Note: the PDK is modified. The flow below ran on ASAP7 with modified .lib files, in which the cells' delays, pin capacitances and power were randomly rescaled. The results are therefore not those of the original ASAP7. The other PDK files (.lef, .gds, wire RC) are unchanged.

<file path="src/rtl/bram_port_arbiter_if.sv">
// ---------------------------------------------------------------------------
// bram_port_arbiter_if
//
// Bundles every non-clock signal of the BRAM port-A arbiter.
//
//   Requester side (one lane per requester, flattened vectors):
//     req_valid  - command valid, one bit per requester
//     req_ready  - grant/accept, one-hot or zero
//     req_we     - 1 = write, 0 = read
//     req_addr   - requester i at [i*ADDR_W +: ADDR_W]
//     req_wdata  - requester i at [i*DATA_W +: DATA_W]
//     rsp_valid  - one-hot read-response strobe, no backpressure
//     rsp_data   - read data, qualified by any rsp_valid bit
//
//   RAM side (port A of the block RAM):
//     ram_we / ram_addr / ram_din - registered command towards the RAM
//     ram_dout                    - read data returning from the RAM
//
//   Status:
//     inflight   - reads issued but not yet returned
//
// Modports:
//   master - the outside world (clients plus RAM) driving the arbiter
//   slave  - the arbiter itself
// ---------------------------------------------------------------------------
interface bram_port_arbiter_if #(
    parameter int NUM_REQ = 4,
    parameter int DATA_W  = 36,
    parameter int ADDR_W  = 9
) ();

    logic [NUM_REQ-1:0]        req_valid;
    logic [NUM_REQ-1:0]        req_ready;
    logic [NUM_REQ-1:0]        req_we;
    logic [NUM_REQ*ADDR_W-1:0] req_addr;
    logic [NUM_REQ*DATA_W-1:0] req_wdata;

    logic [NUM_REQ-1:0]        rsp_valid;
    logic [DATA_W-1:0]         rsp_data;

    logic                      ram_we;
    logic [ADDR_W-1:0]         ram_addr;
    logic [DATA_W-1:0]         ram_din;
    logic [DATA_W-1:0]         ram_dout;

    logic [2:0]                inflight;

    // Clients and the RAM model sit on this side.
    modport master (
        output req_valid,
        output req_we,
        output req_addr,
        output req_wdata,
        output ram_dout,
        input  req_ready,
        input  rsp_valid,
        input  rsp_data,
        input  ram_we,
        input  ram_addr,
        input  ram_din,
        input  inflight
    );

    // The arbiter sits on this side.
    modport slave (
        input  req_valid,
        input  req_we,
        input  req_addr,
        input  req_wdata,
        input  ram_dout,
        output req_ready,
        output rsp_valid,
        output rsp_data,
        output ram_we,
        output ram_addr,
        output ram_din,
        output inflight
    );

endinterface

</file>
<file path="src/rtl/bram_port_arbiter.sv">
// ---------------------------------------------------------------------------
// bram_port_arbiter
//
// Round-robin arbiter sharing port A of the dual-port block RAM among
// NUM_REQ requesters. Each requester issues single-beat read or write
// commands over valid/ready. The winning command is registered onto the
// RAM port; read data is routed back to the originating requester after
// the fixed RAM read latency using a small tag pipeline.
//
// Ports:
//   clka - clock for the arbiter and RAM port A
//   rstb - synchronous, active-high reset
//   bus  - bram_port_arbiter_if.slave (requester, response, RAM, status)
//
// Parameters:
//   NUM_REQ    - number of requesters (2..8)
//   DATA_W     - RAM data width
//   ADDR_W     - RAM address width
//   RD_LATENCY - RAM edges from command sample to valid dout (1 or 2)
//
// Timing: a read accepted in cycle N (handshake at the edge closing N)
// has its response strobed during cycle N+RD_LATENCY+1.
// ---------------------------------------------------------------------------
module bram_port_arbiter #(
    parameter int NUM_REQ    = 4,
    parameter int DATA_W     = 36,
    parameter int ADDR_W     = 9,
    parameter int RD_LATENCY = 2
) (
    input  logic                clka,
    input  logic                rstb,
    bram_port_arbiter_if.slave  bus
);

    localparam int PTR_W = (NUM_REQ > 1) ? $clog2(NUM_REQ) : 1;
    localparam int DEPTH = RD_LATENCY + 1;

    // Round-robin pointer: the requester searched first next cycle.
    logic [PTR_W-1:0]   ptr_q;
    logic [PTR_W-1:0]   ptr_d;

    // Combinational arbitration result.
    logic               grantValid;
    logic [PTR_W-1:0]   grantIdx;
    logic [PTR_W-1:0]   candIdx;
    logic               handshake;
    logic [NUM_REQ-1:0] readyVec;

    // Command fields of the granted requester.
    logic               selWe;
    logic [ADDR_W-1:0]  selAddr;
    logic [DATA_W-1:0]  selWdata;

    // Registered RAM command.
    logic               ramWe_q;
    logic               ramWe_d;
    logic [ADDR_W-1:0]  ramAddr_q;
    logic [ADDR_W-1:0]  ramAddr_d;
    logic [DATA_W-1:0]  ramDin_q;
    logic [DATA_W-1:0]  ramDin_d;

    // Tag pipeline: stage 0 is loaded on the handshake edge, the last
    // stage lines up with valid data on ram_dout.
    logic [DEPTH-1:0]   tagValid_q;
    logic [DEPTH-1:0]   tagValid_d;
    logic [PTR_W-1:0]   tagId_q [DEPTH];
    logic [PTR_W-1:0]   tagId_d [DEPTH];

    // Response strobe and outstanding-read counter.
    logic               readAccept;
    logic               rspFire;
    logic [NUM_REQ-1:0] rspVec;
    logic [2:0]         inflight_q;
    logic [2:0]         inflight_d;

    // Search requesters starting at ptr and wrapping around; the first
    // one holding req_valid wins. Only the first hit is kept, so later
    // candidates in the loop cannot override an earlier grant.
    always_comb begin
        grantValid = 1'b0;
        grantIdx   = '0;
        candIdx    = '0;
        for (int k = 0; k < NUM_REQ; k++) begin
            candIdx = PTR_W'((int'(ptr_q) + k) % NUM_REQ);
            if (!grantValid && bus.req_valid[candIdx]) begin
                grantValid = 1'b1;
                grantIdx   = candIdx;
            end
        end
    end

    // Ready is withheld for the whole time reset is asserted, so no
    // command can slip into the RAM while the pipeline is being cleared.
    always_comb begin
        readyVec  = '0;
        handshake = grantValid && !rstb;
        if (handshake) begin
            readyVec[grantIdx] = 1'b1;
        end
    end

    // Pick out the winner's command fields from the flattened buses.
    always_comb begin
        selWe    = bus.req_we[grantIdx];
        selAddr  = bus.req_addr[int'(grantIdx) * ADDR_W +: ADDR_W];
        selWdata = bus.req_wdata[int'(grantIdx) * DATA_W +: DATA_W];
    end

    // Next pointer moves just past the winner so it goes to the back of
    // the queue; without a handshake the pointer stays put.
    always_comb begin
        ptr_d = ptr_q;
        if (handshake) begin
            if (int'(grantIdx) == NUM_REQ - 1) begin
                ptr_d = '0;
            end else begin
                ptr_d = grantIdx + 1'b1;
            end
        end
    end

    // RAM command next-state. Write enable is a single-cycle pulse per
    // accepted write; address and data hold when idle so the RAM port
    // does not toggle needlessly.
    always_comb begin
        ramWe_d   = 1'b0;
        ramAddr_d = ramAddr_q;
        ramDin_d  = ramDin_q;
        if (handshake) begin
            ramWe_d   = selWe;
            ramAddr_d = selAddr;
            ramDin_d  = selWdata;
        end
    end

    // Tag pipeline shift. Only reads load a valid tag, which is why
    // writes never produce a response. Responses leave in the same order
    // commands entered, giving in-order completion for free.
    always_comb begin
        readAccept    = handshake && !selWe;
        tagValid_d[0] = readAccept;
        tagId_d[0]    = grantIdx;
        for (int s = 1; s < DEPTH; s++) begin
            tagValid_d[s] = tagValid_q[s-1];
            tagId_d[s]    = tagId_q[s-1];
        end
    end

    // Response strobe decoded from the oldest tag stage.
    always_comb begin
        rspFire = tagValid_q[DEPTH-1];
        rspVec  = '0;
        if (rspFire) begin
            rspVec[tagId_q[DEPTH-1]] = 1'b1;
        end
    end

    // Outstanding reads: an accept and a delivery in the same cycle
    // cancel out. The tag pipeline bounds the count at DEPTH.
    always_comb begin
        inflight_d = inflight_q;
        if (readAccept && !rspFire) begin
            inflight_d = inflight_q + 3'd1;
        end else if (!readAccept && rspFire) begin
            inflight_d = inflight_q - 3'd1;
        end
    end

    // All state in one synchronous-reset register block. Clearing the tag
    // pipeline discards reads that were in flight at reset, so their data
    // is never strobed back to a requester.
    always_ff @(posedge clka) begin
        if (rstb) begin
            ptr_q      <= '0;
            ramWe_q    <= 1'b0;
            ramAddr_q  <= '0;
            ramDin_q   <= '0;
            tagValid_q <= '0;
            for (int s = 0; s < DEPTH; s++) begin
                tagId_q[s] <= '0;
            end
            inflight_q <= '0;
        end else begin
            ptr_q      <= ptr_d;
            ramWe_q    <= ramWe_d;
            ramAddr_q  <= ramAddr_d;
            ramDin_q   <= ramDin_d;
            tagValid_q <= tagValid_d;
            for (int s = 0; s < DEPTH; s++) begin
                tagId_q[s] <= tagId_d[s];
            end
            inflight_q <= inflight_d;
        end
    end

    // Drive the interface outputs. Read data passes straight through;
    // consumers qualify it with rsp_valid.
    assign bus.req_ready = readyVec;
    assign bus.rsp_valid = rspVec;
    assign bus.rsp_data  = bus.ram_dout;
    assign bus.ram_we    = ramWe_q;
    assign bus.ram_addr  = ramAddr_q;
    assign bus.ram_din   = ramDin_q;
    assign bus.inflight  = inflight_q;

endmodule

</file>
<file path="src/flat_wrapper.sv">
// flat-port wrapper written by rule: the top's interface ports become plain ports
module bram_port_arbiter_flat 
#(
    parameter int NUM_REQ    = 4,
    parameter int DATA_W     = 36,
    parameter int ADDR_W     = 9,
    parameter int RD_LATENCY = 2
)
  (clka, rstb, bus_req_valid, bus_req_we, bus_req_addr, bus_req_wdata, bus_ram_dout, bus_req_ready, bus_rsp_valid, bus_rsp_data, bus_ram_we, bus_ram_addr, bus_ram_din, bus_inflight);
  bram_port_arbiter_if #(.NUM_REQ(NUM_REQ), .DATA_W(DATA_W), .ADDR_W(ADDR_W)) bus_i ();
  input  logic clka;
  input  logic rstb;
  input wire logic [$bits(bus_i.req_valid)-1:0] bus_req_valid;
  input wire logic [$bits(bus_i.req_we)-1:0] bus_req_we;
  input wire logic [$bits(bus_i.req_addr)-1:0] bus_req_addr;
  input wire logic [$bits(bus_i.req_wdata)-1:0] bus_req_wdata;
  input wire logic [$bits(bus_i.ram_dout)-1:0] bus_ram_dout;
  output wire logic [$bits(bus_i.req_ready)-1:0] bus_req_ready;
  output wire logic [$bits(bus_i.rsp_valid)-1:0] bus_rsp_valid;
  output wire logic [$bits(bus_i.rsp_data)-1:0] bus_rsp_data;
  output wire logic [$bits(bus_i.ram_we)-1:0] bus_ram_we;
  output wire logic [$bits(bus_i.ram_addr)-1:0] bus_ram_addr;
  output wire logic [$bits(bus_i.ram_din)-1:0] bus_ram_din;
  output wire logic [$bits(bus_i.inflight)-1:0] bus_inflight;
  assign bus_i.req_valid = bus_req_valid;
  assign bus_i.req_we = bus_req_we;
  assign bus_i.req_addr = bus_req_addr;
  assign bus_i.req_wdata = bus_req_wdata;
  assign bus_i.ram_dout = bus_ram_dout;
  assign bus_req_ready = bus_i.req_ready;
  assign bus_rsp_valid = bus_i.rsp_valid;
  assign bus_rsp_data = bus_i.rsp_data;
  assign bus_ram_we = bus_i.ram_we;
  assign bus_ram_addr = bus_i.ram_addr;
  assign bus_ram_din = bus_i.ram_din;
  assign bus_inflight = bus_i.inflight;
  bram_port_arbiter #(.NUM_REQ(NUM_REQ), .DATA_W(DATA_W), .ADDR_W(ADDR_W), .RD_LATENCY(RD_LATENCY)) u_core (.clka(clka), .rstb(rstb), .bus(bus_i));
endmodule
</file>
<file path="config.mk">
export PLATFORM = asap7
export DESIGN_NAME = bram_port_arbiter_flat
export DESIGN_NICKNAME = d
export VERILOG_FILES = /design/src/rtl/bram_port_arbiter_if.sv /design/src/rtl/bram_port_arbiter.sv /design/src/flat_wrapper.sv
export SDC_FILE = /design/constraint.sdc
export NUM_CORES = 1
export LEC_CHECK = 0
export ABC_AREA = 1
export BUFFER_PORTS_ARGS = -buffer_cell BUFx4_ASAP7_75t_R
export CORE_UTILIZATION = 35
export CORNER = TC
export CTS_CLUSTER_SIZE = 10
export DETAILED_ROUTE_END_ITERATION = 12
export GPL_TIMING_DRIVEN = 0
export PLACE_DENSITY = 0.68
export RECOVER_POWER = 100
export SETUP_SLACK_MARGIN = 5.0
export SLEW_MARGIN = 5
export SYNTH_ARGS = -nofsm -noshare
export SYNTH_HDL_FRONTEND = slang
export SYNTH_SLANG_ARGS = --single-unit
export TC_NLDM_LIB_FILES = /design/modified/asap7sc7p5t_AO_RVT_TT_nldm_211120.lib /design/modified/asap7sc7p5t_INVBUF_RVT_TT_nldm_220122.lib /design/modified/asap7sc7p5t_OA_RVT_TT_nldm_211120.lib /design/modified/asap7sc7p5t_SIMPLE_RVT_TT_nldm_211120.lib /design/modified/asap7sc7p5t_SEQ_RVT_TT_nldm_220123.lib
</file>
<file path="constraint.sdc">
# times in ps, capacitances in fF
create_clock -name clka -period 850 [get_ports clka]
set_clock_uncertainty 10 [all_clocks]
set_input_delay 127.5 -clock clka [delete_from_list [all_inputs] [get_ports clka]]
set_output_delay 127.5 -clock clka [all_outputs]
set_load 1 [all_outputs]
</file>
<file path="asap7_excerpts/config.mk">
# Excerpt of asap7/config.mk
# A value set with ?= is a default, which the design's own settings replace.
export DONT_USE_CELLS          = *x1p*_ASAP7* *xp*_ASAP7*
export DONT_USE_CELLS          += SDF* ICG*
export IO_PLACER_H             ?= M4
export IO_PLACER_V             ?= M5
export PLACE_DENSITY ?= 0.60
export MIN_ROUTING_LAYER       ?= M2
export MIN_CLK_ROUTING_LAYER   ?= M4
export MAX_ROUTING_LAYER       ?= M7
</file>
<file path="asap7_excerpts/tech.lef">
# Excerpt of asap7/lef/asap7_tech_1x_201209.lef
LAYER M2
  TYPE ROUTING ;
  DIRECTION HORIZONTAL ;
  WIDTH 0.018 ;
  PITCH 0.045 0.036 ;
END M2
LAYER M3
  TYPE ROUTING ;
  DIRECTION VERTICAL ;
  PITCH 0.036 ;
  WIDTH 0.018 ;
END M3
LAYER M4
  TYPE ROUTING ;
  DIRECTION HORIZONTAL ;
  PITCH 0.048 ;
  WIDTH 0.024 ;
END M4
LAYER M5
  TYPE ROUTING ;
  DIRECTION VERTICAL ;
  PITCH 0.048 ;
  WIDTH 0.024 ;
END M5
LAYER M6
  TYPE ROUTING ;
  DIRECTION HORIZONTAL ;
  PITCH 0.064 ;
  WIDTH 0.032 ;
END M6
LAYER M7
  TYPE ROUTING ;
  DIRECTION VERTICAL ;
  PITCH 0.064 ;
  WIDTH 0.032 ;
  TYPE ROUTING ;
  DIRECTION VERTICAL ;
END M7
# Excerpt of asap7/lef/asap7sc7p5t_28_R_1x_220121a.lef
SITE asap7sc7p5t
  CLASS CORE ;
  SIZE 0.054 BY 0.270 ;
END asap7sc7p5t
</file>
<file path="asap7_excerpts/setRC.tcl">
# Excerpt of asap7/setRC.tcl
# Resistance in kohm and capacitance in fF, per um of wire. Final timing uses extracted values instead.
set_layer_rc -layer M2 -resistance 4.62311E-02 -capacitance 1.84542E-01
set_layer_rc -layer M3 -resistance 3.63251E-02 -capacitance 1.53955E-01
set_layer_rc -layer M4 -resistance 2.03083E-02 -capacitance 1.89434E-01
set_layer_rc -layer M5 -resistance 1.93005E-02 -capacitance 1.71593E-01
set_layer_rc -layer M6 -resistance 1.18619E-02 -capacitance 1.76146E-01
set_layer_rc -layer M7 -resistance 1.25311E-02 -capacitance 1.47030E-01
set_wire_rc -signal -resistance 3.23151E-02 -capacitance 1.73323E-01
set_wire_rc -clock -resistance 5.13971E-02 -capacitance 1.44549E-01
</file>
<file path="asap7_excerpts/modified/cells.lib">
/* modified .lib: these are not the original PDK's values */
/* An excerpt, not the whole library; the values are the modified ones that the flow read. It holds,
   for a selection of cell families, the type with the most total area after synthesis (run 1). It
   also covers part of the worst setup path after synthesis (run 1). Delay tables are given for some
   arcs of that path, cut to the rows and columns near its slews and loads. Where several tables fit
   an arc's edges, the slowest sets its delay; tables that set no delay on this path are left out.
   The other tables are samples, cut to their first index points. All files have the units and
   conditions of the first. Other cells, attributes and tables are omitted. */
/* /design/modified/asap7sc7p5t_AO_RVT_TT_nldm_211120.lib (modified) */
library (asap7sc7p5t_AO_RVT_TT_nldm_211120) {
  delay_model : table_lookup;
  capacitive_load_unit (1,ff);
  leakage_power_unit : "1pW";
  time_unit : "1ps";
  voltage_unit : "1V";
  nom_voltage : 0.7;
  lu_table_template (delay_template_7x7_x1) {
    variable_1 : input_net_transition;
    variable_2 : total_output_net_capacitance;
  }
  power_lut_template (power_template_7x7_x1) {
    variable_1 : input_transition_time;
    variable_2 : total_output_net_capacitance;
  }
  cell (AOI21x1_ASAP7_75t_R) {
    area : 0.11664;
    pin (Y) {
      direction : output;
      function : "(!A1 * !B) + (!A2 * !B)";
      timing () {
        related_pin : "B";
        timing_sense : negative_unate;
        timing_type : combinational;
        when : "(A1 * !A2)";
        cell_rise (delay_template_7x7_x1) {
          index_1 ("5, 10, 20");
          index_2 ("1.44, 2.88");
          values ( \
            "7.77012, 11.1174", \
            "8.67312, 12.043", \
            "10.5746, 13.9058" \
          );
        }
      }
    }
    pin (A1) {
      direction : input;
      capacitance : 0.945642;
    }
    pin (A2) {
      direction : input;
      capacitance : 0.818796;
    }
    pin (B) {
      direction : input;
      capacitance : 0.964215;
    }
  }
  cell (AOI221x1_ASAP7_75t_R) {
    area : 0.20412;
    leakage_power () {
      value : 123.999;
    }
    pin (Y) {
      direction : output;
      function : "(!A1 * !B1 * !C) + (!A1 * !B2 * !C) + (!A2 * !B1 * !C) + (!A2 * !B2 * !C)";
      internal_power () {
        related_pin : "C";
        when : "(!A1 * !A2 * !B1 * !B2)";
        rise_power (power_template_7x7_x1) {
          index_1 ("5, 10");
          index_2 ("0.72, 1.44");
          values ( \
            "0.300416, 0.304903", \
            "0.293911, 0.29614" \
          );
        }
      }
    }
    pin (A1) {
      direction : input;
      capacitance : 0.749935;
    }
    pin (A2) {
      direction : input;
      capacitance : 0.710143;
    }
    pin (B1) {
      direction : input;
      capacitance : 0.749666;
    }
    pin (B2) {
      direction : input;
      capacitance : 0.714939;
    }
    pin (C) {
      direction : input;
      capacitance : 0.738866;
    }
  }
}
/* /design/modified/asap7sc7p5t_INVBUF_RVT_TT_nldm_220122.lib (modified) */
library (asap7sc7p5t_INVBUF_RVT_TT_nldm_211120) {
  lu_table_template (delay_template_7x7_x1) {
    variable_1 : input_net_transition;
    variable_2 : total_output_net_capacitance;
  }
  cell (BUFx2_ASAP7_75t_R) {
    area : 0.0729;
    leakage_power () {
      value : 229.196;
    }
    pin (Y) {
      direction : output;
      function : "A";
    }
    pin (A) {
      direction : input;
      capacitance : 0.544965;
    }
  }
  cell (BUFx3_ASAP7_75t_R) {
    area : 0.08748;
    pin (Y) {
      direction : output;
      function : "A";
      timing () {
        related_pin : "A";
        timing_sense : positive_unate;
        timing_type : combinational;
        cell_fall (delay_template_7x7_x1) {
          index_1 ("5, 10, 20");
          index_2 ("2.88, 5.76, 11.52");
          values ( \
            "11.886, 14.254, 18.4435", \
            "12.9568, 15.3239, 19.5276", \
            "15.2689, 17.6229, 21.7199" \
          );
        }
      }
    }
    pin (A) {
      direction : input;
      capacitance : 0.642182;
    }
  }
  cell (INVx1_ASAP7_75t_R) {
    area : 0.04374;
    leakage_power () {
      value : 69.0644;
    }
    pin (Y) {
      direction : output;
      function : "!A";
    }
    pin (A) {
      direction : input;
      capacitance : 0.502142;
    }
  }
  cell (INVx3_ASAP7_75t_R) {
    area : 0.0729;
    pin (Y) {
      direction : output;
      function : "!A";
      timing () {
        related_pin : "A";
        timing_sense : negative_unate;
        timing_type : combinational;
        cell_fall (delay_template_7x7_x1) {
          index_1 ("10, 20, 40");
          index_2 ("2.88, 5.76, 11.52, 23.04");
          values ( \
            "6.17577, 8.49786, 13.1582, 22.4127", \
            "8.13097, 11.078, 15.8662, 25.0052", \
            "10.7464, 14.7927, 20.8372, 30.334" \
          );
        }
      }
    }
    pin (A) {
      direction : input;
      capacitance : 1.43116;
    }
  }
}
/* /design/modified/asap7sc7p5t_OA_RVT_TT_nldm_211120.lib (modified) */
library (asap7sc7p5t_OA_RVT_TT_nldm_211120) {
  lu_table_template (delay_template_7x7_x1) {
    variable_1 : input_net_transition;
    variable_2 : total_output_net_capacitance;
  }
  power_lut_template (power_template_7x7_x1) {
    variable_1 : input_transition_time;
    variable_2 : total_output_net_capacitance;
  }
  cell (OA21x2_ASAP7_75t_R) {
    area : 0.10206;
    leakage_power () {
      value : 309.41;
    }
    pin (Y) {
      direction : output;
      function : "(A1 * B) + (A2 * B)";
      timing () {
        related_pin : "A1";
        timing_sense : positive_unate;
        timing_type : combinational;
        cell_rise (delay_template_7x7_x1) {
          index_1 ("5, 10, 20");
          index_2 ("1.44, 2.88, 5.76");
          values ( \
            "15.3555, 18.0403, 22.7002", \
            "16.4627, 19.1456, 23.7998", \
            "18.8725, 21.5148, 26.1771" \
          );
        }
      }
      internal_power () {
        related_pin : "B";
        when : "(!A1 * A2)";
        rise_power (power_template_7x7_x1) {
          index_1 ("5, 10, 20");
          index_2 ("1.44, 2.88, 5.76");
          values ( \
            "0.303789, 0.318469, 0.333364", \
            "0.297312, 0.31155, 0.326825", \
            "0.289993, 0.296585, 0.313175" \
          );
        }
      }
    }
    pin (A1) {
      direction : input;
      capacitance : 0.576871;
    }
    pin (A2) {
      direction : input;
      capacitance : 0.608287;
    }
    pin (B) {
      direction : input;
      capacitance : 0.59556;
    }
  }
}
/* /design/modified/asap7sc7p5t_SIMPLE_RVT_TT_nldm_211120.lib (modified) */
library (asap7sc7p5t_SIMPLE_RVT_TT_nldm_211120) {
  lu_table_template (delay_template_7x7_x1) {
    variable_1 : input_net_transition;
    variable_2 : total_output_net_capacitance;
  }
  cell (AND2x4_ASAP7_75t_R) {
    area : 0.1458;
    pin (Y) {
      direction : output;
      function : "(A * B)";
      timing () {
        related_pin : "A";
        timing_sense : positive_unate;
        timing_type : combinational;
        cell_fall (delay_template_7x7_x1) {
          index_1 ("10, 20");
          index_2 ("2.88, 5.76, 11.52");
          values ( \
            "20.6177, 23.6441, 28.8207", \
            "24.2544, 27.2978, 32.4475" \
          );
        }
      }
    }
    pin (A) {
      direction : input;
      capacitance : 1.1967;
    }
    pin (B) {
      direction : input;
      capacitance : 1.15411;
    }
  }
  cell (AND3x1_ASAP7_75t_R) {
    area : 0.08748;
    leakage_power () {
      value : 152.148;
    }
    pin (Y) {
      direction : output;
      function : "(A * B * C)";
    }
    pin (A) {
      direction : input;
      capacitance : 0.690013;
    }
    pin (B) {
      direction : input;
      capacitance : 0.647028;
    }
    pin (C) {
      direction : input;
      capacitance : 0.646179;
    }
  }
  cell (FAx1_ASAP7_75t_R) {
    area : 0.20412;
    leakage_power () {
      value : 254.627;
    }
    pin (CON) {
      direction : output;
      function : "(!A * !B) + (!A * !CI) + (!B * !CI)";
      timing () {
        related_pin : "A";
        timing_sense : negative_unate;
        timing_type : combinational;
        cell_rise (delay_template_7x7_x1) {
          index_1 ("5, 10, 20");
          index_2 ("0.72, 1.44");
          values ( \
            "17.6807, 22.8672", \
            "19.1534, 24.3895", \
            "21.7887, 27.0182" \
          );
        }
      }
    }
    pin (SN) {
      direction : output;
      function : "(A * B * !CI) + (A * !B * CI) + (!A * B * CI) + (!A * !B * !CI)";
    }
    pin (A) {
      direction : input;
      capacitance : 2.08273;
    }
    pin (B) {
      direction : input;
      capacitance : 2.27625;
    }
    pin (CI) {
      direction : input;
      capacitance : 1.70368;
    }
  }
  cell (NAND2x1_ASAP7_75t_R) {
    area : 0.08748;
    leakage_power () {
      value : 148.714;
    }
    pin (Y) {
      direction : output;
      function : "(!A) + (!B)";
      timing () {
        related_pin : "A";
        timing_sense : negative_unate;
        timing_type : combinational;
        cell_rise (delay_template_7x7_x1) {
          index_1 ("5, 10");
          index_2 ("0.72, 1.44");
          values ( \
            "10.7922, 13.875", \
            "12.5762, 15.7602" \
          );
        }
      }
    }
    pin (A) {
      direction : input;
      capacitance : 0.881263;
    }
    pin (B) {
      direction : input;
      capacitance : 0.881395;
    }
  }
  cell (NOR2x1_ASAP7_75t_R) {
    area : 0.08748;
    leakage_power () {
      value : 87.8072;
    }
    pin (Y) {
      direction : output;
      function : "(!A * !B)";
      timing () {
        related_pin : "B";
        timing_sense : negative_unate;
        timing_type : combinational;
        cell_rise (delay_template_7x7_x1) {
          index_1 ("5, 10, 20");
          index_2 ("1.44, 2.88, 5.76");
          values ( \
            "8.26055, 12.4821, 20.7534", \
            "9.41976, 13.5956, 21.9098", \
            "11.7106, 16.001, 24.3436" \
          );
        }
      }
    }
    pin (A) {
      direction : input;
      capacitance : 0.991346;
    }
    pin (B) {
      direction : input;
      capacitance : 1.00701;
    }
  }
  cell (NOR3x1_ASAP7_75t_R) {
    area : 0.16038;
    pin (Y) {
      direction : output;
      function : "(!A * !B * !C)";
      timing () {
        related_pin : "B";
        timing_sense : negative_unate;
        timing_type : combinational;
        cell_fall (delay_template_7x7_x1) {
          index_1 ("10, 20");
          index_2 ("0.72, 1.44");
          values ( \
            "8.98708, 10.8348", \
            "11.4221, 13.3618" \
          );
        }
      }
    }
    pin (A) {
      direction : input;
      capacitance : 1.30268;
    }
    pin (B) {
      direction : input;
      capacitance : 1.26543;
    }
    pin (C) {
      direction : input;
      capacitance : 1.22285;
    }
  }
  cell (XOR2x1_ASAP7_75t_R) {
    area : 0.17496;
    leakage_power () {
      value : 262.24;
    }
    pin (Y) {
      direction : output;
      function : "(A * !B) + (!A * B)";
      timing () {
        related_pin : "A";
        timing_sense : positive_unate;
        timing_type : combinational;
        when : "!B";
        cell_rise (delay_template_7x7_x1) {
          index_1 ("5, 10");
          index_2 ("0.72, 1.44, 2.88");
          values ( \
            "15.9862, 18.9183, 24.379", \
            "17.5764, 20.4511, 25.9295" \
          );
        }
      }
    }
    pin (A) {
      direction : input;
      capacitance : 1.76204;
    }
    pin (B) {
      direction : input;
      capacitance : 1.76619;
    }
  }
}
/* /design/modified/asap7sc7p5t_SEQ_RVT_TT_nldm_220123.lib (modified) */
library (asap7sc7p5t_SEQ_RVT_TT_nldm_220123) {
  lu_table_template (delay_template_7x7) {
    variable_1 : input_net_transition;
    variable_2 : total_output_net_capacitance;
  }
  power_lut_template (passive_power_template_7x1) {
    variable_1 : input_transition_time;
  }
  cell (DFFHQNx1_ASAP7_75t_R) {
    area : 0.2916;
    leakage_power () {
      value : 349.2;
    }
    pin (QN) {
      direction : output;
      function : "IQN";
      timing () {
        related_pin : "CLK";
        timing_sense : non_unate;
        timing_type : rising_edge;
        cell_rise (delay_template_7x7) {
          index_1 ("5, 10");
          index_2 ("0.72, 1.44");
          values ( \
            "52.5119, 57.9695", \
            "54.4447, 59.9085" \
          );
        }
      }
    }
    pin (CLK) {
      direction : input;
      capacitance : 0.389284;
      internal_power () {
        when : "(!D * !QN)";
        fall_power (passive_power_template_7x1) {
          index_1 ("5, 10, 20");
          values ( \
            "0.694343, 0.69019, 0.683052" \
          );
        }
      }
    }
    pin (D) {
      direction : input;
      capacitance : 0.458234;
    }
    ff (IQN,IQNN) {
      clocked_on : "CLK";
      next_state : "!D";
    }
  }
}
</file>
Results with the modified .lib:
; Yosys cells after proc, flatten, opt, wreduce, memory -nomap -nowiden
; Memories as Yosys holds them, arrays and structs flattened.
; Cells that the tools add are included.
[classes]
n_addsub = 6
n_mul = 2
div_mod_pow = 0
n_lt_le_gt_ge = 8
n_eq_ne = 1
shift = 2
muxes = 33
bitwise = 4
n_reduce_logical = 18
[ops]
columns = cell, n
row1 = variable part select 144 x 32 -> 36 bit, 1
row2 = variable part select 36 x 32 -> 9 bit, 1
row3 = "< comparator 2 x 3 -> 1 bit, second input constant", 6
row4 = two-way mux 2 bit, 8
row5 = two-way mux 1 bit, 14
row6 = "multiplier 2 x 4 -> 6 bit, second input constant", 2
row7 = binary-select mux 1 bit (select 2 bit), 5
row8 = logical AND 1 bit, 9
row9 = two-way mux 4 bit, 2
row10 = logical NOT 1 bit, 7
row11 = two-way mux 3 bit, 2
row12 = "adder 2 x 1 -> 2 bit, second input constant", 2
row13 = "adder 2 bit, second input constant", 2
row14 = demux 1 bit (select 2 bit), 2
row15 = "greater-or-equal comparator 2 x 1 -> 1 bit, second input constant", 2
row16 = "adder 3 x 1 -> 3 bit, second input constant", 1
row17 = bitwise OR 1 bit, 3
row18 = "subtractor 3 x 1 -> 3 bit, second input constant", 1
row19 = "== test 2 x 1 -> 1 bit, second input constant", 1
row20 = nonzero test 2 bit, 1
row21 = OR reduction 2 bit, 1
row22 = inverter 1 bit, 1
[word_totals]
reg_bits = 54
latch_bits = 0
ram_bits = 6
mem_bits_ro = 0
in_bits = 226
mem_count = 1
[mem_list]
columns = memory, depth, width, rd, rd_clocked_by_memory_dff, wr, line_no
row1 = u_core.tagId_q, 3, 2, 3, 0, 3, bram_port_arbiter.sv:66  ; logic [PTR_W-1:0] tagId_q [DEPTH];

; Depth between registers and ports, before layout
; Gate-level depths: netlist (run 1).
[logic_depth]
ltp_word = 20
mapped_depth = 20
ltp_nobuf = 19

; Least setup slack after synthesis (run 1)
; Ideal clock, no wire load.
[synth_timing]
kind = input -> output
from = input port bus_req_valid[1]
to = output port bus_req_ready[3]
arrival_ps = 262.0
t_required_ps = 712.5
setup_slack_ps = 450.5
stages = 9
path_buffers = 2
cell_sequence = NOR2x1 NOR2x1 AOI21x1 NOR3x1 AOI211x1 INVx3 BUFx4f BUFx3 AND2x4
[synth_via]
elab_chain_cells = 17
[synth_rtl]
columns = item, line_no
row1 = start: declaration, flat_wrapper.sv:13  ; input wire logic [$bits(bus_i.req_valid)-1:0] bus_req_valid;
row2 = binary-select mux 1 bit (select 2 bit), bram_port_arbiter.sv:85  ; if (!grantValid && bus.req_valid[candIdx]) begin
row3 = two-way mux 1 bit (implied by the code), bram_port_arbiter.sv:85
row4 = two-way mux 1 bit, bram_port_arbiter.sv:85
row5 = logical NOT 1 bit, bram_port_arbiter.sv:85
row6 = logical AND 1 bit, bram_port_arbiter.sv:85
row7 = two-way mux 1 bit, bram_port_arbiter.sv:85
row8 = logical NOT 1 bit, bram_port_arbiter.sv:85
row9 = logical AND 1 bit, bram_port_arbiter.sv:85
row10 = two-way mux 1 bit, bram_port_arbiter.sv:85
row11 = logical NOT 1 bit, bram_port_arbiter.sv:85
row12 = logical AND 1 bit, bram_port_arbiter.sv:85
row13 = two-way mux 2 bit, bram_port_arbiter.sv:85
row14 = < comparator 2 x 3 -> 1 bit (implied by the code) or greater-or-equal comparator 2 x 1 -> 1 bit (tied branches), bram_port_arbiter.sv:98  ; readyVec[grantIdx] = 1'b1;
row15 = logical AND 1 bit (implied by the code), bram_port_arbiter.sv:98
row16 = two-way mux 1 bit (implied by the code), bram_port_arbiter.sv:98
row17 = demux 1 bit (select 2 bit), bram_port_arbiter.sv:98
row18 = two-way mux 4 bit (*), bram_port_arbiter.sv:97  ; if (handshake) begin
row19 = end: declaration, flat_wrapper.sv:18  ; output wire logic [$bits(bus_i.req_ready)-1:0] bus_req_ready;
; Mark *: on every way between the ends. The rest lies on a longest branch, timed or not. The select of a mux whose other input is x is not followed.

; Worst setup path after layout (run 1)
[layout_timing]
from = register u_core.ptr_q[0]
to = output port bus_req_ready[3]
[layout_via]
elab_chain_cells = 17
[layout_rtl]
columns = item, line_no
row1 = start: declaration, bram_port_arbiter.sv:39  ; logic [PTR_W-1:0] ptr_q;
row2 = start signal: assignment, bram_port_arbiter.sv:184  ; ptr_q <= ptr_d;
row3 = branches (longest 16 deep; another with < comparator 2 x 3 -> 1 bit), n/a
row4 = two-way mux 4 bit (*), bram_port_arbiter.sv:97
; Mark *: on every way between the ends. The select of a mux whose other input is x is not followed.

; Use of the excerpt's cells after synthesis (run 1)
[synth_cells_by_type]
columns = lib_cell, n, area_um2
row1 = DFFHQNx1, 60, 17.496
row2 = OA21x2, 112, 11.431
row3 = AOI221x1, 23, 4.695
row4 = BUFx2, 63, 4.593
row5 = AOI21x1, 35, 4.082
row6 = INVx1, 69, 3.018
row7 = NOR2x1, 25, 2.187
row8 = AND3x1, 5, 0.437
row9 = BUFx3, 5, 0.437
row10 = NAND2x1, 5, 0.437
row11 = XOR2x1, 2, 0.350
row12 = NOR3x1, 2, 0.321
row13 = FAx1, 1, 0.204
row14 = AND2x4, 1, 0.146
row15 = INVx3, 1, 0.073
row16 = other types (16), 111, 12.772
row17 = all cells, 520, 62.679

; Slew, load and delay along the worst setup path after synthesis (run 1)
; Ideal clock, no wire load.
[synth_launch]
kind = input -> output
port_arrival_ps = 127.5
[synth_arcs]
columns = lib_cell, arc, edges, input_transition_ps, fanout, load_cap_fF, arc_delay_ps
row1 = NOR2x1, B -> Y, fall -> rise, 0.0, 3, 2.71, 10.9
row2 = NOR2x1, A -> Y, rise -> fall, 27.0, 2, 1.78, 14.5
row3 = AOI21x1, B -> Y, fall -> rise, 15.6, 3, 2.77, 12.8
row4 = NOR3x1, B -> Y, rise -> fall, 18.6, 1, 0.70, 11.0
row5 = AOI211x1, A1 -> Y, fall -> rise, 13.3, 4, 3.57, 18.8
row6 = INVx3, A -> Y, rise -> fall, 32.1, 7, 6.80, 14.3
row7 = BUFx4f, A -> Y, fall -> fall, 16.5, 10, 5.99, 15.7
row8 = BUFx3, A -> Y, fall -> fall, 9.3, 10, 6.49, 15.7
row9 = AND2x4, A -> Y, fall -> fall, 12.0, 2, 2.30, 20.7
[synth_path_end]
arrival_ps = 262.0
t_required_ps = 712.5
setup_slack_ps = 450.5

Results with the modified .lib:
==> results of run 1 <==
metrics by stage:
stage	worst slack, ps	cells
2_1_floorplan	451	520
3_3_place_gp	400	899
3_5_place_dp	399	899
4_1_cts	394	915
5_1_grt	324	915
6_report	344	915
worst max path at each step:
| stage | startpoint | end | cells past startpoint |
|---|---|---|---|
| 6_report | u_core.ptr_q[0] | bus_req_ready[3] | 11 |
| 4_1_cts | u_core.ptr_q[0] | bus_req_ready[3] | 11 |
| 3_3_place_gp | bus_req_valid[1] | bus_req_ready[3] | 11 |
| 5_1_grt | u_core.ptr_q[0] | bus_req_ready[3] | 11 |
| 2_1_floorplan | bus_req_valid[1] | bus_req_ready[3] | 9 |
| 3_5_place_dp | bus_req_valid[1] | bus_req_ready[3] | 11 |
layout make-up:
class	count	share of cell area [%]
Multi-Input combinational cell	310	37.2
Buffer	74	6.11
Sequential cell	60	18.3
Clock inverter	2	0.167
Tap cell	98	2.98
Timing Repair Buffer	281	29.9
Clock buffer	14	1.84
Inverter	76	3.50
cells by family after synthesis:
kind of cell / share of synthesized area, %
and+or+nand+nor: 7.58
xor gates and xnor gates: 0.837
buffers and inverters: 15.1
adders and majority gates: 0.326
AOI/OAI and AO/OA: 48.2
DFF: 27.9
layer usage:
metal	vias to the layer above	global-route usage [%]
M3	427	18.3
M4	165	6.44
M1	2335	-
M5	0	5.00
M6	0	0
M7	-	0
M2	2861	19.7
sequential cells by signal, summed over array words and instances (netlist names):
name,count
u_core.ptr_q,2
u_core.bus.inflight,3
u_core.bus.ram_din,36
u_core.bus.ram_addr,9
u_core.bus.ram_we,1
u_core.tagValid_q,3
u_core.tagId_q,6
power by group:
part	internal, mW	leakage (nW)	total (mW)	switching (mW)
clock	0.0545	3.99	0.0823	0.0278
sequential	0.179	20.7	0.193	0.0146
combinational	0.532	111	0.826	0.295
total	0.765	135	1.10	0.337
layout by cell type, fill, tap and decap left out:
cell type / Yosys / final
BUFx12f_ASAP7_75t_R: 1 / 1
AOI22x1_ASAP7_75t_R: 1 / 1
INVx2_ASAP7_75t_R: 5 / 2
FAx1_ASAP7_75t_R: 1 / 1
AND2x2_ASAP7_75t_R: 4 / 5
INVx3_ASAP7_75t_R: 1 / 1
AO21x2_ASAP7_75t_R: 1 / 1
INVx4_ASAP7_75t_R: 1 / 1
OA21x2_ASAP7_75t_R: 112 / 112
INVx1_ASAP7_75t_R: 69 / 74
AND3x1_ASAP7_75t_R: 5 / 5
NOR2x2_ASAP7_75t_R: 6 / 5
OAI22x1_ASAP7_75t_R: 1 / 1
AO31x2_ASAP7_75t_R: 3 / 3
NOR3x1_ASAP7_75t_R: 2 / 2
OAI21x1_ASAP7_75t_R: 5 / 5
BUFx2_ASAP7_75t_R: 63 / 67
DFFHQNx1_ASAP7_75t_R: 60 / 60
AOI221x1_ASAP7_75t_R: 23 / 23
AOI211x1_ASAP7_75t_R: 7 / 7
NAND2x1_ASAP7_75t_R: 5 / 5
BUFx8_ASAP7_75t_R: 0 / 4
AO21x1_ASAP7_75t_R: 47 / 47
XOR2x1_ASAP7_75t_R: 2 / 2
BUFx3_ASAP7_75t_R: 5 / 3
AOI21x1_ASAP7_75t_R: 35 / 35
BUFx6f_ASAP7_75t_R: 4 / 4
AO22x1_ASAP7_75t_R: 23 / 23
BUFx4_ASAP7_75t_R: 0 / 290
NOR2x1_ASAP7_75t_R: 25 / 26
XNOR2x1_ASAP7_75t_R: 1 / 1
==> report_table.html, run 1 <==
<table>
<tr><th>Metric</th><th>Value</th></tr>
<tr><th colspan="2">Setup path</th></tr>
<tr><td>Reg-to-Reg End</td><td>u_core.bus.inflight[2]</td></tr>
<tr><td>Arrival time reported for the critical path endpoint</td><td>368 ps</td></tr>
<tr><td>Cell seen most often among critical-path stages</td><td>INVx1_ASAP7_75t_R</td></tr>
<tr><td>List of cells traversed by the critical path</td><td>INVx1 &gt; NOR2x1 &gt; INVx1 &gt; AOI21x1 &gt; NOR3x1 &gt; AOI211x1 &gt; INVx1 &gt; BUFx2 &gt; BUFx2 &gt; AND2x2 &gt; BUFx4</td></tr>
<tr><td>Setup crit end kind</td><td>output pin</td></tr>
<tr><td>R2R Setup Slk</td><td>444 ps</td></tr>
<tr><td>Critical register-to-register path startpoint</td><td>u_core.ptr_q[0]</td></tr>
<tr><td>Number of buffer and inverter instances along the worst setup path</td><td>6</td></tr>
<tr><td>Worst endpoint required time</td><td>713 ps</td></tr>
<tr><td>CP top delay family</td><td>buffers and inverters</td></tr>
<tr><td>Type of the setup path with the least slack</td><td>reg2out</td></tr>
<tr><td>Crit-path max cell delay</td><td>84 ps</td></tr>
<tr><td>Crit-path slowest cell</td><td>DFFHQNx1_ASAP7_75t_R</td></tr>
<tr><td>Worst Reg-to-Reg Cells</td><td>16</td></tr>
<tr><td>Critical-path maximum fanout</td><td>10</td></tr>
<tr><td>Critical Path Source Type</td><td>flip-flop</td></tr>
<tr><th colspan="2">Timing</th></tr>
<tr><td>Worst slew pin tran</td><td>74.2 ps</td></tr>
<tr><td>Pins over their slew limit</td><td>0</td></tr>
<tr><td>Final setup violating endpoints</td><td>0</td></tr>
<tr><td>Slew headroom</td><td>76.8%</td></tr>
<tr><td>Peak clock frequency supported by timing</td><td>1980 MHz</td></tr>
<tr><td>Min Tclk post-route</td><td>506 ps</td></tr>
<tr><td>Final hold violation count</td><td>0</td></tr>
<tr><td>Setup TNS</td><td>0 ps</td></tr>
<tr><td>Worst hold slack</td><td>38.6 ps</td></tr>
<tr><td>Unrepaired setup endpoints after global routing</td><td>false</td></tr>
<tr><td>Final Cycle Share</td><td>59.5%</td></tr>
<tr><th colspan="2">CTS</th></tr>
<tr><td>Insertion delay to the later sink of the worst-skew pair</td><td>37 ps</td></tr>
<tr><td>Number of buffers inserted during clock tree synthesis</td><td>9</td></tr>
<tr><td>CTS root buf</td><td>BUFx4_ASAP7_75t_R</td></tr>
<tr><td>PostCTS Resize Cnt</td><td>0</td></tr>
<tr><td>H-tree lvl count</td><td>3</td></tr>
<tr><td>Number of buffers added for setup after CTS</td><td>0</td></tr>
<tr><td>TritonCTS clock tree</td><td>built</td></tr>
<tr><td>Clock sink count</td><td>60</td></tr>
<tr><td>Worst-case clock buffer depth</td><td>2</td></tr>
<tr><td>Clock-pin slew reported for the worst setup and hold paths after clock tree synthesis</td><td>12 ps</td></tr>
<tr><td>Number of hold buffers added after CTS</td><td>0</td></tr>
<tr><th colspan="2">Power</th></tr>
<tr><td>Leak pwr</td><td>135 nW</td></tr>
<tr><td>Power Density</td><td>11500 mW/mm^2</td></tr>
<tr><td>Sum of internal, switching and leakage power</td><td>1.10 mW</td></tr>
<tr><td>Highest ir drop seen on vdd</td><td>2640 uV</td></tr>
<tr><th colspan="2">Cells and area</th></tr>
<tr><td>Design area</td><td>95.8 um^2</td></tr>
<tr><td>N_diodes</td><td>0</td></tr>
<tr><td>Register cell area after layout</td><td>17.5 um^2</td></tr>
<tr><td>Layout filler cell count</td><td>963</td></tr>
<tr><td>Proportion of layout cells with a drive suffix above 1</td><td>61.1%</td></tr>
<tr><td>Layout Nets</td><td>1039</td></tr>
<tr><td>Post-synthesis to final-layout area growth</td><td>52.8%</td></tr>
<tr><td>Combined area of the multi-input logic cells</td><td>35.6 um^2</td></tr>
<tr><td>Utilization after layout</td><td>54.3%</td></tr>
<tr><th colspan="2">Logic synthesis</th></tr>
<tr><td>Fraction of post-synthesis cell area in the top cell type by area</td><td>27.9%</td></tr>
<tr><td>Area contributors post-synth</td><td>DFFHQNx1_ASAP7_75t_R, OA21x2_ASAP7_75t_R, AOI221x1_ASAP7_75t_R</td></tr>
<tr><td>Synthesized instance count</td><td>520</td></tr>
<tr><td>Library cells used by synthesis</td><td>31</td></tr>
<tr><td>Library cell with the largest summed area after synthesis</td><td>DFFHQNx1_ASAP7_75t_R</td></tr>
<tr><td>Synth warn</td><td>2</td></tr>
<tr><td>Flip-flop and latch count after synthesis</td><td>60</td></tr>
<tr><td>Post-synth top flop</td><td>DFFHQNx1_ASAP7_75t_R</td></tr>
<tr><td>Syn nets</td><td>747</td></tr>
<tr><td>Most repeated cell in the gate-level netlist after synthesis</td><td>OA21x2_ASAP7_75t_R</td></tr>
<tr><td>Area of the mapped netlist</td><td>62.7 um^2</td></tr>
<tr><td>Async set or reset register ratio after synthesis</td><td>0%</td></tr>
<tr><td>Syn avg cell area</td><td>0.121 um^2</td></tr>
<tr><td>Most frequent cells after synthesis</td><td>OA21x2_ASAP7_75t_R, INVx1_ASAP7_75t_R, BUFx2_ASAP7_75t_R</td></tr>
<tr><td>Proportion of synthesized chip area in sequential cells</td><td>27.9%</td></tr>
<tr><th colspan="2">Place</th></tr>
<tr><td>Number of I/O port buffers</td><td>281</td></tr>
<tr><td>Final Wtd Congestion</td><td>0.562</td></tr>
<tr><td>Half-perimeter wire length of the detailed placement result</td><td>1650 um</td></tr>
<tr><td>Placement Cell Area</td><td>94.2 um^2</td></tr>
<tr><th colspan="2">Route</th></tr>
<tr><td>Number of remaining DRC errors</td><td>0</td></tr>
<tr><td>Number of antenna-violating nets in the routed design</td><td>0</td></tr>
<tr><td>Top routing layer in use</td><td>M5</td></tr>
<tr><td>Detailed-routing iteration count for the pre-antenna-repair pass</td><td>2</td></tr>
<tr><td>M3 layer wire length in the routed design</td><td>822 um</td></tr>
<tr><td>Number of design-rule violations left by the first detailed-router iteration</td><td>51</td></tr>
<tr><td>M4 layer wire length in the routed design</td><td>311 um</td></tr>
<tr><td>Final wirelength</td><td>1940 um</td></tr>
<tr><td>Via density</td><td>6.33</td></tr>
<tr><td>DRT M2 WL</td><td>654 um</td></tr>
<tr><td>Detailed-route via count</td><td>5788</td></tr>
<tr><td>Per-cell routed wire length</td><td>2.12 um</td></tr>
<tr><th colspan="2">Floorplan</th></tr>
<tr><td>Floorplan die area</td><td>237 um^2</td></tr>
<tr><td>Starting density of the core</td><td>35.5%</td></tr>
<tr><td>Num rows</td><td>49</td></tr>
<tr><td>Chip width</td><td>15.4 um</td></tr>
<tr><td>Total core area</td><td>176 um^2</td></tr>
<tr><td>Height of the chip</td><td>15.4 um</td></tr>
<tr><td>Count of pins on the block boundary</td><td>319</td></tr>
<tr><th colspan="2">Global route</th></tr>
<tr><td>Vias in the first global route</td><td>6003</td></tr>
<tr><td>First-pass GRT wire length</td><td>2950 um</td></tr>
<tr><td>GR Util All Layers</td><td>10.0%</td></tr>
<tr><td>Largest net degree at the start of global routing</td><td>11</td></tr>
<tr><td>Global route overflow</td><td>0</td></tr>
<tr><th colspan="2">Worst hold path</th></tr>
<tr><td>Worst Hold Endpoint</td><td>u_core.tagValid_q[2]</td></tr>
<tr><td>Hold_sp</td><td>u_core.tagValid_q[1]</td></tr>
<tr><td>Depth of the worst hold-timing path</td><td>1</td></tr>
<tr><td>Type of the most critical hold path</td><td>reg2reg</td></tr>
<tr><th colspan="2">Flow run</th></tr>
<tr><td>Number of violations of the max-capacitance limit</td><td>0</td></tr>
<tr><th colspan="2">Status</th></tr>
<tr><td>Status</td><td>complete, no violations</td></tr>
</table>
No activity file was read; power rests on OpenSTA's default activity.
==> run 2, diff against run 1 <==
--- a/config.mk
+++ b/config.mk
@@ -12,7 +12,7 @@
 export CTS_CLUSTER_SIZE = 10
 export DETAILED_ROUTE_END_ITERATION = 12
 export GPL_TIMING_DRIVEN = 0
-export PLACE_DENSITY = 0.68
+export PLACE_DENSITY = 0.7
 export RECOVER_POWER = 100
 export SETUP_SLACK_MARGIN = 5.0
 export SLEW_MARGIN = 5
==> constraint.sdc (replaced) <==
# times in ps, capacitances in fF
create_clock -name clka -period 440 [get_ports clka]
set_clock_uncertainty 10 [all_clocks]
set_input_delay 66 -clock clka [delete_from_list [all_inputs] [get_ports clka]]
set_output_delay 66 -clock clka [all_outputs]
set_load 1 [all_outputs]
Results with the modified .lib:
==> report_table.html, run 2 (synthesized netlist as in run 1, its figures left out) <==
<table>
<tr><th>Metric</th><th>Value</th></tr>
<tr><th colspan="2">Timing</th></tr>
<tr><td>Unrepaired setup endpoints after global routing</td><td>false</td></tr>
<tr><td>Final Worst Setup Slack</td><td>32.4 ps</td></tr>
<tr><td>Pins over their slew limit</td><td>0</td></tr>
<tr><td>Min Tclk post-route</td><td>408 ps</td></tr>
<tr><td>Peak clock frequency supported by timing</td><td>2450 MHz</td></tr>
<tr><td>Final Cycle Share</td><td>92.6%</td></tr>
<tr><td>Final setup violating endpoints</td><td>0</td></tr>
<tr><td>Worst slew pin tran</td><td>88.8 ps</td></tr>
<tr><td>Final hold violation count</td><td>0</td></tr>
<tr><td>Slew headroom</td><td>72.3%</td></tr>
<tr><td>Setup TNS</td><td>0 ps</td></tr>
<tr><th colspan="2">Global route</th></tr>
<tr><td>Global route overflow</td><td>0</td></tr>
<tr><td>Vias in the first global route</td><td>6052</td></tr>
<tr><td>GR Util All Layers</td><td>10.1%</td></tr>
<tr><td>First-pass GRT wire length</td><td>2990 um</td></tr>
<tr><td>Largest net degree at the start of global routing</td><td>11</td></tr>
<tr><th colspan="2">CTS</th></tr>
<tr><td>Number of hold buffers added after CTS</td><td>0</td></tr>
<tr><td>PostCTS Resize Cnt</td><td>0</td></tr>
<tr><td>Clock-pin slew reported for the worst setup and hold paths after clock tree synthesis</td><td>12 ps</td></tr>
<tr><td>Worst-case clock buffer depth</td><td>2</td></tr>
<tr><td>Clock sink count</td><td>60</td></tr>
<tr><td>Number of buffers inserted during clock tree synthesis</td><td>9</td></tr>
<tr><td>Number of buffers added for setup after CTS</td><td>0</td></tr>
<tr><td>Insertion delay to the later sink of the worst-skew pair</td><td>37 ps</td></tr>
<tr><td>TritonCTS clock tree</td><td>built</td></tr>
<tr><td>CTS root buf</td><td>BUFx4_ASAP7_75t_R</td></tr>
<tr><td>H-tree lvl count</td><td>3</td></tr>
<tr><th colspan="2">Floorplan</th></tr>
<tr><td>Starting density of the core</td><td>35.5%</td></tr>
<tr><td>Num rows</td><td>49</td></tr>
<tr><td>Total core area</td><td>176 um^2</td></tr>
<tr><td>Floorplan die area</td><td>237 um^2</td></tr>
<tr><td>Height of the chip</td><td>15.4 um</td></tr>
<tr><td>Chip width</td><td>15.4 um</td></tr>
<tr><td>Count of pins on the block boundary</td><td>319</td></tr>
<tr><th colspan="2">Cells and area</th></tr>
<tr><td>Layout Nets</td><td>1039</td></tr>
<tr><td>Largest register FFs</td><td>36</td></tr>
<tr><td>Utilization after layout</td><td>54.3%</td></tr>
<tr><td>Most frequent cells in the layout</td><td>BUFx4_ASAP7_75t_R, OA21x2_ASAP7_75t_R, INVx1_ASAP7_75t_R</td></tr>
<tr><td>Commonest non-fill, non-tap cell in the layout</td><td>BUFx4_ASAP7_75t_R</td></tr>
<tr><td>N_diodes</td><td>0</td></tr>
<tr><td>Post-synthesis to final-layout area growth</td><td>52.9%</td></tr>
<tr><td>Proportion of layout cells with a drive suffix above 1</td><td>61.2%</td></tr>
<tr><th colspan="2">Place</th></tr>
<tr><td>Post-Place Worst Slack</td><td>69.3 ps</td></tr>
<tr><td>Final Wtd Congestion</td><td>0.555</td></tr>
<tr><td>Half-perimeter wire length of the detailed placement result</td><td>1660 um</td></tr>
<tr><td>Number of I/O port buffers</td><td>281</td></tr>
<tr><th colspan="2">Setup path</th></tr>
<tr><td>Type of the setup path with the least slack</td><td>reg2out</td></tr>
<tr><td>Number of gates on the worst path with buffers counted</td><td>11</td></tr>
<tr><td>Worst Reg-to-Reg Cells</td><td>18</td></tr>
<tr><td>Critical register-to-register path startpoint</td><td>u_core.ptr_q[0]</td></tr>
<tr><td>Critical Path Source Type</td><td>flip-flop</td></tr>
<tr><td>Critical-path maximum fanout</td><td>10</td></tr>
<tr><td>Number of buffer and inverter instances along the worst setup path</td><td>6</td></tr>
<tr><td>List of cells traversed by the critical path</td><td>INVx4 &gt; NOR2x1 &gt; INVx1 &gt; AOI21x1 &gt; NOR3x1 &gt; AOI211x1 &gt; INVx1 &gt; BUFx4f &gt; BUFx3 &gt; AND2x4 &gt; BUFx4</td></tr>
<tr><td>Crit path launch</td><td>u_core.ptr_q[0]</td></tr>
<tr><td>Cell seen most often among critical-path stages</td><td>INVx1_ASAP7_75t_R</td></tr>
<tr><td>CP top delay family</td><td>buffers and inverters</td></tr>
<tr><td>Setup crit end kind</td><td>output pin</td></tr>
<tr><td>Crit-path slowest cell</td><td>DFFHQNx1_ASAP7_75t_R</td></tr>
<tr><td>Arrival time reported for the critical path endpoint</td><td>332 ps</td></tr>
<tr><td>Critical path destination</td><td>bus_req_ready[3]</td></tr>
<tr><td>Reg-to-Reg End</td><td>u_core.bus.inflight[2]</td></tr>
<tr><td>R2R Setup Slk</td><td>53 ps</td></tr>
<tr><td>Crit-path max cell delay</td><td>92 ps</td></tr>
<tr><td>Worst endpoint required time</td><td>364 ps</td></tr>
<tr><th colspan="2">Worst hold path</th></tr>
<tr><td>Type of the most critical hold path</td><td>in2reg</td></tr>
<tr><th colspan="2">Flow run</th></tr>
<tr><td>Number of violations of the max-capacitance limit</td><td>0</td></tr>
<tr><th colspan="2">Route</th></tr>
<tr><td>Via density</td><td>6.35</td></tr>
<tr><td>Detailed-routing iteration count for the pre-antenna-repair pass</td><td>4</td></tr>
<tr><td>Number of design-rule violations left by the first detailed-router iteration</td><td>42</td></tr>
<tr><td>Final wirelength</td><td>1970 um</td></tr>
<tr><td>Detailed-route via count</td><td>5810</td></tr>
<tr><td>Number of remaining DRC errors</td><td>0</td></tr>
<tr><td>Number of antenna-violating nets in the routed design</td><td>0</td></tr>
<tr><td>Per-cell routed wire length</td><td>2.15 um</td></tr>
<tr><th colspan="2">Power</th></tr>
<tr><td>Leak pwr</td><td>136 nW</td></tr>
<tr><td>Power Density</td><td>22300 mW/mm^2</td></tr>
<tr><td>Highest ir drop seen on vdd</td><td>4760 uV</td></tr>
<tr><th colspan="2">Status</th></tr>
<tr><td>Status</td><td>complete, no violations</td></tr>
</table>
-- run 2: worst min path at each step --
stage	from	end	slack, ps	depth (start not counted)
floorplan	u_core.tagId_q[0][0]	u_core.tagId_q[0][2]	39	1
global placement	u_core.tagValid_q[0]	u_core.tagValid_q[1]	40	1
detailed placement	u_core.tagValid_q[0]	u_core.tagValid_q[1]	40	1
CTS	bus_req_wdata[47]	u_core.bus.ram_din[11]	28	3
global route	bus_req_wdata[38]	u_core.bus.ram_din[2]	27	3
finish	bus_req_wdata[47]	u_core.bus.ram_din[11]	29	3
-- run 2: area by class of cell --
type / count / area (um^2)
Fill cell: 986 / 80.6
Multi-Input combinational cell: 310 / 35.7
Timing Repair Buffer: 281 / 28.7
Sequential cell: 60 / 17.5
Buffer: 74 / 5.83
Inverter: 76 / 3.40
Tap cell: 98 / 2.86
Clock buffer: 15 / 1.85
Clock inverter: 1 / 0.0729
-- run 2: routing by layer --
| layer | vias to the layer above | track usage [%] | wire, um |
|---|---|---|---|
| M1 | 2337 | - | - |
| M2 | 2899 | 19.4 | 661 |
| M3 | 431 | 18.7 | 842 |
| M4 | 143 | 7.19 | 328 |
| M5 | 0 | 4.45 | 138 |
| M6 | 0 | 0 | 0 |
| M7 | - | 0 | 0 |
-- run 2: tightest hold or removal path, cell delays in order --
cell and delay, ps:
BUFx4_ASAP7_75t_R 14, AOI221x1_ASAP7_75t_R 7, AOI21x1_ASAP7_75t_R 4
-- run 2: through the flow --
| step | std cells | hold WS, ps | instance area [um^2] | power (mW) |
|---|---|---|---|---|
| 3_3_place_gp | 899 | 39.8 | 94.2 | 1.99 |
| 3_5_place_dp | 899 | 39.9 | 94.2 | 2.01 |
| 6_report | 915 | 29.1 | 95.8 | 2.14 |
| 2_1_floorplan | 520 | 39.2 | 62.7 | 1.67 |
| 4_1_cts | 915 | 28.0 | 96.1 | 2.17 |
| 5_1_grt | 915 | 27.0 | 95.8 | 2.21 |
-- run 2: report_power, final --
group	switching, mW	leakage [nW]	internal, mW
registers	0.0292	20.7	0.345
logic	0.575	111	1.03
clock network	0.0535	4.09	0.108
==> run 3, diff against run 2 <==
--- a/config.mk
+++ b/config.mk
@@ -7,6 +7,7 @@
 export LEC_CHECK = 0
 export ABC_AREA = 1
 export BUFFER_PORTS_ARGS = -buffer_cell BUFx4_ASAP7_75t_R
+export CORE_ASPECT_RATIO = 1.75
 export CORE_UTILIZATION = 35
 export CORNER = TC
 export CTS_CLUSTER_SIZE = 10
Results with the modified .lib:
==> report_table.html, run 3 (synthesized netlist as in run 1, its figures left out) <==
<table>
<tr><th>Metric</th><th>Value</th></tr>
<tr><th colspan="2">Status</th></tr>
<tr><td>Status</td><td>complete, no violations</td></tr>
<tr><th colspan="2">Power</th></tr>
<tr><td>Proportion of power drawn by the clock network</td><td>6.9%</td></tr>
<tr><td>Switching power of the nets</td><td>658 uW</td></tr>
<tr><td>Sw frac</td><td>30.9%</td></tr>
<tr><td>Power Density</td><td>22000 mW/mm^2</td></tr>
<tr><td>Sum of internal, switching and leakage power</td><td>2.13 mW</td></tr>
<tr><td>Internal</td><td>1.47 mW</td></tr>
<tr><td>Reg power frac</td><td>17.6%</td></tr>
<tr><td>Power share of the combinational group</td><td>75.5%</td></tr>
<tr><td>Highest ir drop seen on vdd</td><td>6830 uV</td></tr>
<tr><td>Leak pwr</td><td>135 nW</td></tr>
<tr><th colspan="2">Worst hold path</th></tr>
<tr><td>Depth of the worst hold-timing path</td><td>3</td></tr>
<tr><td>Type of the most critical hold path</td><td>in2reg</td></tr>
<tr><td>Hold_sp</td><td>bus_req_addr[15]</td></tr>
<tr><td>Worst Hold Endpoint</td><td>u_core.bus.ram_addr[6]</td></tr>
<tr><th colspan="2">Place</th></tr>
<tr><td>Number of I/O port buffers</td><td>281</td></tr>
<tr><td>Placed Instances</td><td>931</td></tr>
<tr><td>Half-perimeter wire length of the detailed placement result</td><td>1780 um</td></tr>
<tr><td>Final Wtd Congestion</td><td>0.557</td></tr>
<tr><td>Post-Place Worst Slack</td><td>67.8 ps</td></tr>
<tr><td>Placement Cell Area</td><td>95.1 um^2</td></tr>
<tr><th colspan="2">Setup path</th></tr>
<tr><td>Critical Path Source Type</td><td>flip-flop</td></tr>
<tr><td>List of cells traversed by the critical path</td><td>INVx4 &gt; NOR2x2 &gt; NOR2x1 &gt; AOI21x1 &gt; NOR3x1 &gt; AOI211x1 &gt; INVx1 &gt; BUFx4f &gt; BUFx3 &gt; AND2x4 &gt; BUFx4</td></tr>
<tr><td>Worst endpoint required time</td><td>364 ps</td></tr>
<tr><td>Type of the setup path with the least slack</td><td>reg2out</td></tr>
<tr><td>Setup crit end kind</td><td>output pin</td></tr>
<tr><td>CP top delay family</td><td>buffers and inverters</td></tr>
<tr><td>R2R Setup Slk</td><td>54 ps</td></tr>
<tr><td>Critical-path maximum fanout</td><td>10</td></tr>
<tr><td>Number of buffer and inverter instances along the worst setup path</td><td>5</td></tr>
<tr><td>Critical register-to-register path startpoint</td><td>u_core.ptr_q[0]</td></tr>
<tr><td>Crit-path slowest cell</td><td>DFFHQNx1_ASAP7_75t_R</td></tr>
<tr><td>Worst Reg-to-Reg Cells</td><td>18</td></tr>
<tr><td>Reg-to-Reg End</td><td>u_core.bus.inflight[2]</td></tr>
<tr><td>Crit-path max cell delay</td><td>94 ps</td></tr>
<tr><td>Arrival time reported for the critical path endpoint</td><td>332 ps</td></tr>
<tr><th colspan="2">Route</th></tr>
<tr><td>Number of design-rule violations left by the first detailed-router iteration</td><td>68</td></tr>
<tr><td>Via density</td><td>6.15</td></tr>
<tr><td>Number of antenna-violating nets in the routed design</td><td>0</td></tr>
<tr><td>Final wirelength</td><td>2050 um</td></tr>
<tr><td>Number of remaining DRC errors</td><td>0</td></tr>
<tr><td>Detailed-routing iteration count for the pre-antenna-repair pass</td><td>2</td></tr>
<tr><td>Per-cell routed wire length</td><td>2.16 um</td></tr>
<tr><td>Detailed-route via count</td><td>5823</td></tr>
<tr><th colspan="2">CTS</th></tr>
<tr><td>PostCTS Resize Cnt</td><td>0</td></tr>
<tr><td>Clock-pin slew reported for the worst setup and hold paths after clock tree synthesis</td><td>13 ps</td></tr>
<tr><td>Number of hold buffers added after CTS</td><td>0</td></tr>
<tr><td>Worst-case clock buffer depth</td><td>2</td></tr>
<tr><td>Number of buffers inserted during clock tree synthesis</td><td>9</td></tr>
<tr><td>H-tree lvl count</td><td>3</td></tr>
<tr><td>Clock sink count</td><td>60</td></tr>
<tr><td>CTS root buf</td><td>BUFx4_ASAP7_75t_R</td></tr>
<tr><td>Number of buffers added for setup after CTS</td><td>0</td></tr>
<tr><td>TritonCTS clock tree</td><td>built</td></tr>
<tr><td>Insertion delay to the later sink of the worst-skew pair</td><td>37 ps</td></tr>
<tr><th colspan="2">Timing</th></tr>
<tr><td>Worst slew pin tran</td><td>93.0 ps</td></tr>
<tr><td>Final Worst Setup Slack</td><td>31.6 ps</td></tr>
<tr><td>Unrepaired setup endpoints after global routing</td><td>false</td></tr>
<tr><td>Pins over their slew limit</td><td>0</td></tr>
<tr><td>Peak clock frequency supported by timing</td><td>2450 MHz</td></tr>
<tr><td>Slew headroom</td><td>70.9%</td></tr>
<tr><td>Final hold violation count</td><td>0</td></tr>
<tr><td>Final setup violating endpoints</td><td>0</td></tr>
<tr><td>Worst hold slack</td><td>28.7 ps</td></tr>
<tr><td>Min Tclk post-route</td><td>408 ps</td></tr>
<tr><td>Final Cycle Share</td><td>92.8%</td></tr>
<tr><td>Setup TNS</td><td>0 ps</td></tr>
<tr><th colspan="2">Floorplan</th></tr>
<tr><td>Count of pins on the block boundary</td><td>319</td></tr>
<tr><td>Num rows</td><td>65</td></tr>
<tr><td>Starting density of the core</td><td>35.6%</td></tr>
<tr><td>Floorplan die area</td><td>239 um^2</td></tr>
<tr><td>Height of the chip</td><td>19.7 um</td></tr>
<tr><td>Chip width</td><td>12.1 um</td></tr>
<tr><td>Total core area</td><td>176 um^2</td></tr>
<tr><th colspan="2">Cells and area</th></tr>
<tr><td>Largest register FFs</td><td>36</td></tr>
<tr><td>Utilization after layout</td><td>54.9%</td></tr>
<tr><td>Most frequent cells in the layout</td><td>BUFx4_ASAP7_75t_R, OA21x2_ASAP7_75t_R, INVx1_ASAP7_75t_R</td></tr>
<tr><td>Commonest non-fill, non-tap cell in the layout</td><td>BUFx4_ASAP7_75t_R</td></tr>
<tr><td>N_diodes</td><td>0</td></tr>
<tr><td>Layout filler cell count</td><td>972</td></tr>
<tr><td>Design area</td><td>96.7 um^2</td></tr>
<tr><td>Layout Cells excl Fill</td><td>947</td></tr>
<tr><td>Layout Nets</td><td>1039</td></tr>
<tr><td>Post-synthesis to final-layout area growth</td><td>54.3%</td></tr>
<tr><td>Proportion of layout cells with a drive suffix above 1</td><td>61.2%</td></tr>
<tr><th colspan="2">Global route</th></tr>
<tr><td>GR Util All Layers</td><td>10.5%</td></tr>
<tr><td>First-pass GRT wire length</td><td>3170 um</td></tr>
<tr><td>Global route overflow</td><td>0</td></tr>
<tr><td>Largest net degree at the start of global routing</td><td>11</td></tr>
<tr><td>Vias in the first global route</td><td>6239</td></tr>
<tr><th colspan="2">Flow run</th></tr>
<tr><td>Number of violations of the max-capacitance limit</td><td>0</td></tr>
</table>
==> run 3: tightest hold or removal path: stages <==
cell                  delay, ps
BUFx4_ASAP7_75t_R            14
AOI221x1_ASAP7_75t_R          7
AOI21x1_ASAP7_75t_R           4
==> run 3: area by class of cell <==
| cell class | instances | area (um^2) | area share, % |
|---|---|---|---|
| Buffer | 74 | 5.90 | 6.11 |
| Clock buffer | 13 | 1.56 | 1.61 |
| Clock inverter | 3 | 0.204 | 0.211 |
| Inverter | 76 | 3.41 | 3.53 |
| Multi-Input combinational cell | 310 | 35.7 | 36.9 |
| Sequential cell | 60 | 17.5 | 18.1 |
| Tap cell | 130 | 3.79 | 3.92 |
| Timing Repair Buffer | 281 | 28.7 | 29.7 |
==> run 3: power groups by stage <==
stage / combinational [mW] / clock, mW / sequential, mW
floorplan: 1.29 / 0 / 0.377
global placement: 1.61 / 0 / 0.380
detailed placement: 1.63 / 0 / 0.382
CTS: 1.63 / 0.148 / 0.376
global route: 1.67 / 0.155 / 0.378
finish: 1.61 / 0.147 / 0.375
==> run 3: worst max-delay path by stage <==
stage                               start  slack (ps)  depth (start not counted)                endpoint
after floorplan           u_core.ptr_q[0]         105                         18  u_core.bus.inflight[2]
after global placement    u_core.ptr_q[0]          75                         16  u_core.bus.inflight[2]
after detailed placement  u_core.ptr_q[0]          68                         16  u_core.bus.inflight[2]
after CTS                 u_core.ptr_q[0]          42                         11        bus_req_ready[3]
after global routing      u_core.ptr_q[0]          16                         11        bus_req_ready[3]
final                     u_core.ptr_q[0]          32                         11        bus_req_ready[3]
==> run 3: routing by layer <==
layer / vias to the layer above / track usage, % / share of wire (%) / wire, um
M7: - / 0 / 0 / 0
M6: 0 / 0 / 0 / 0
M5: 0 / 4.28 / 6.3 / 128
M4: 131 / 6.11 / 12 / 251
M3: 403 / 22.7 / 50 / 1020
M2: 2953 / 18.2 / 31 / 640
M1: 2336 / - / - / -
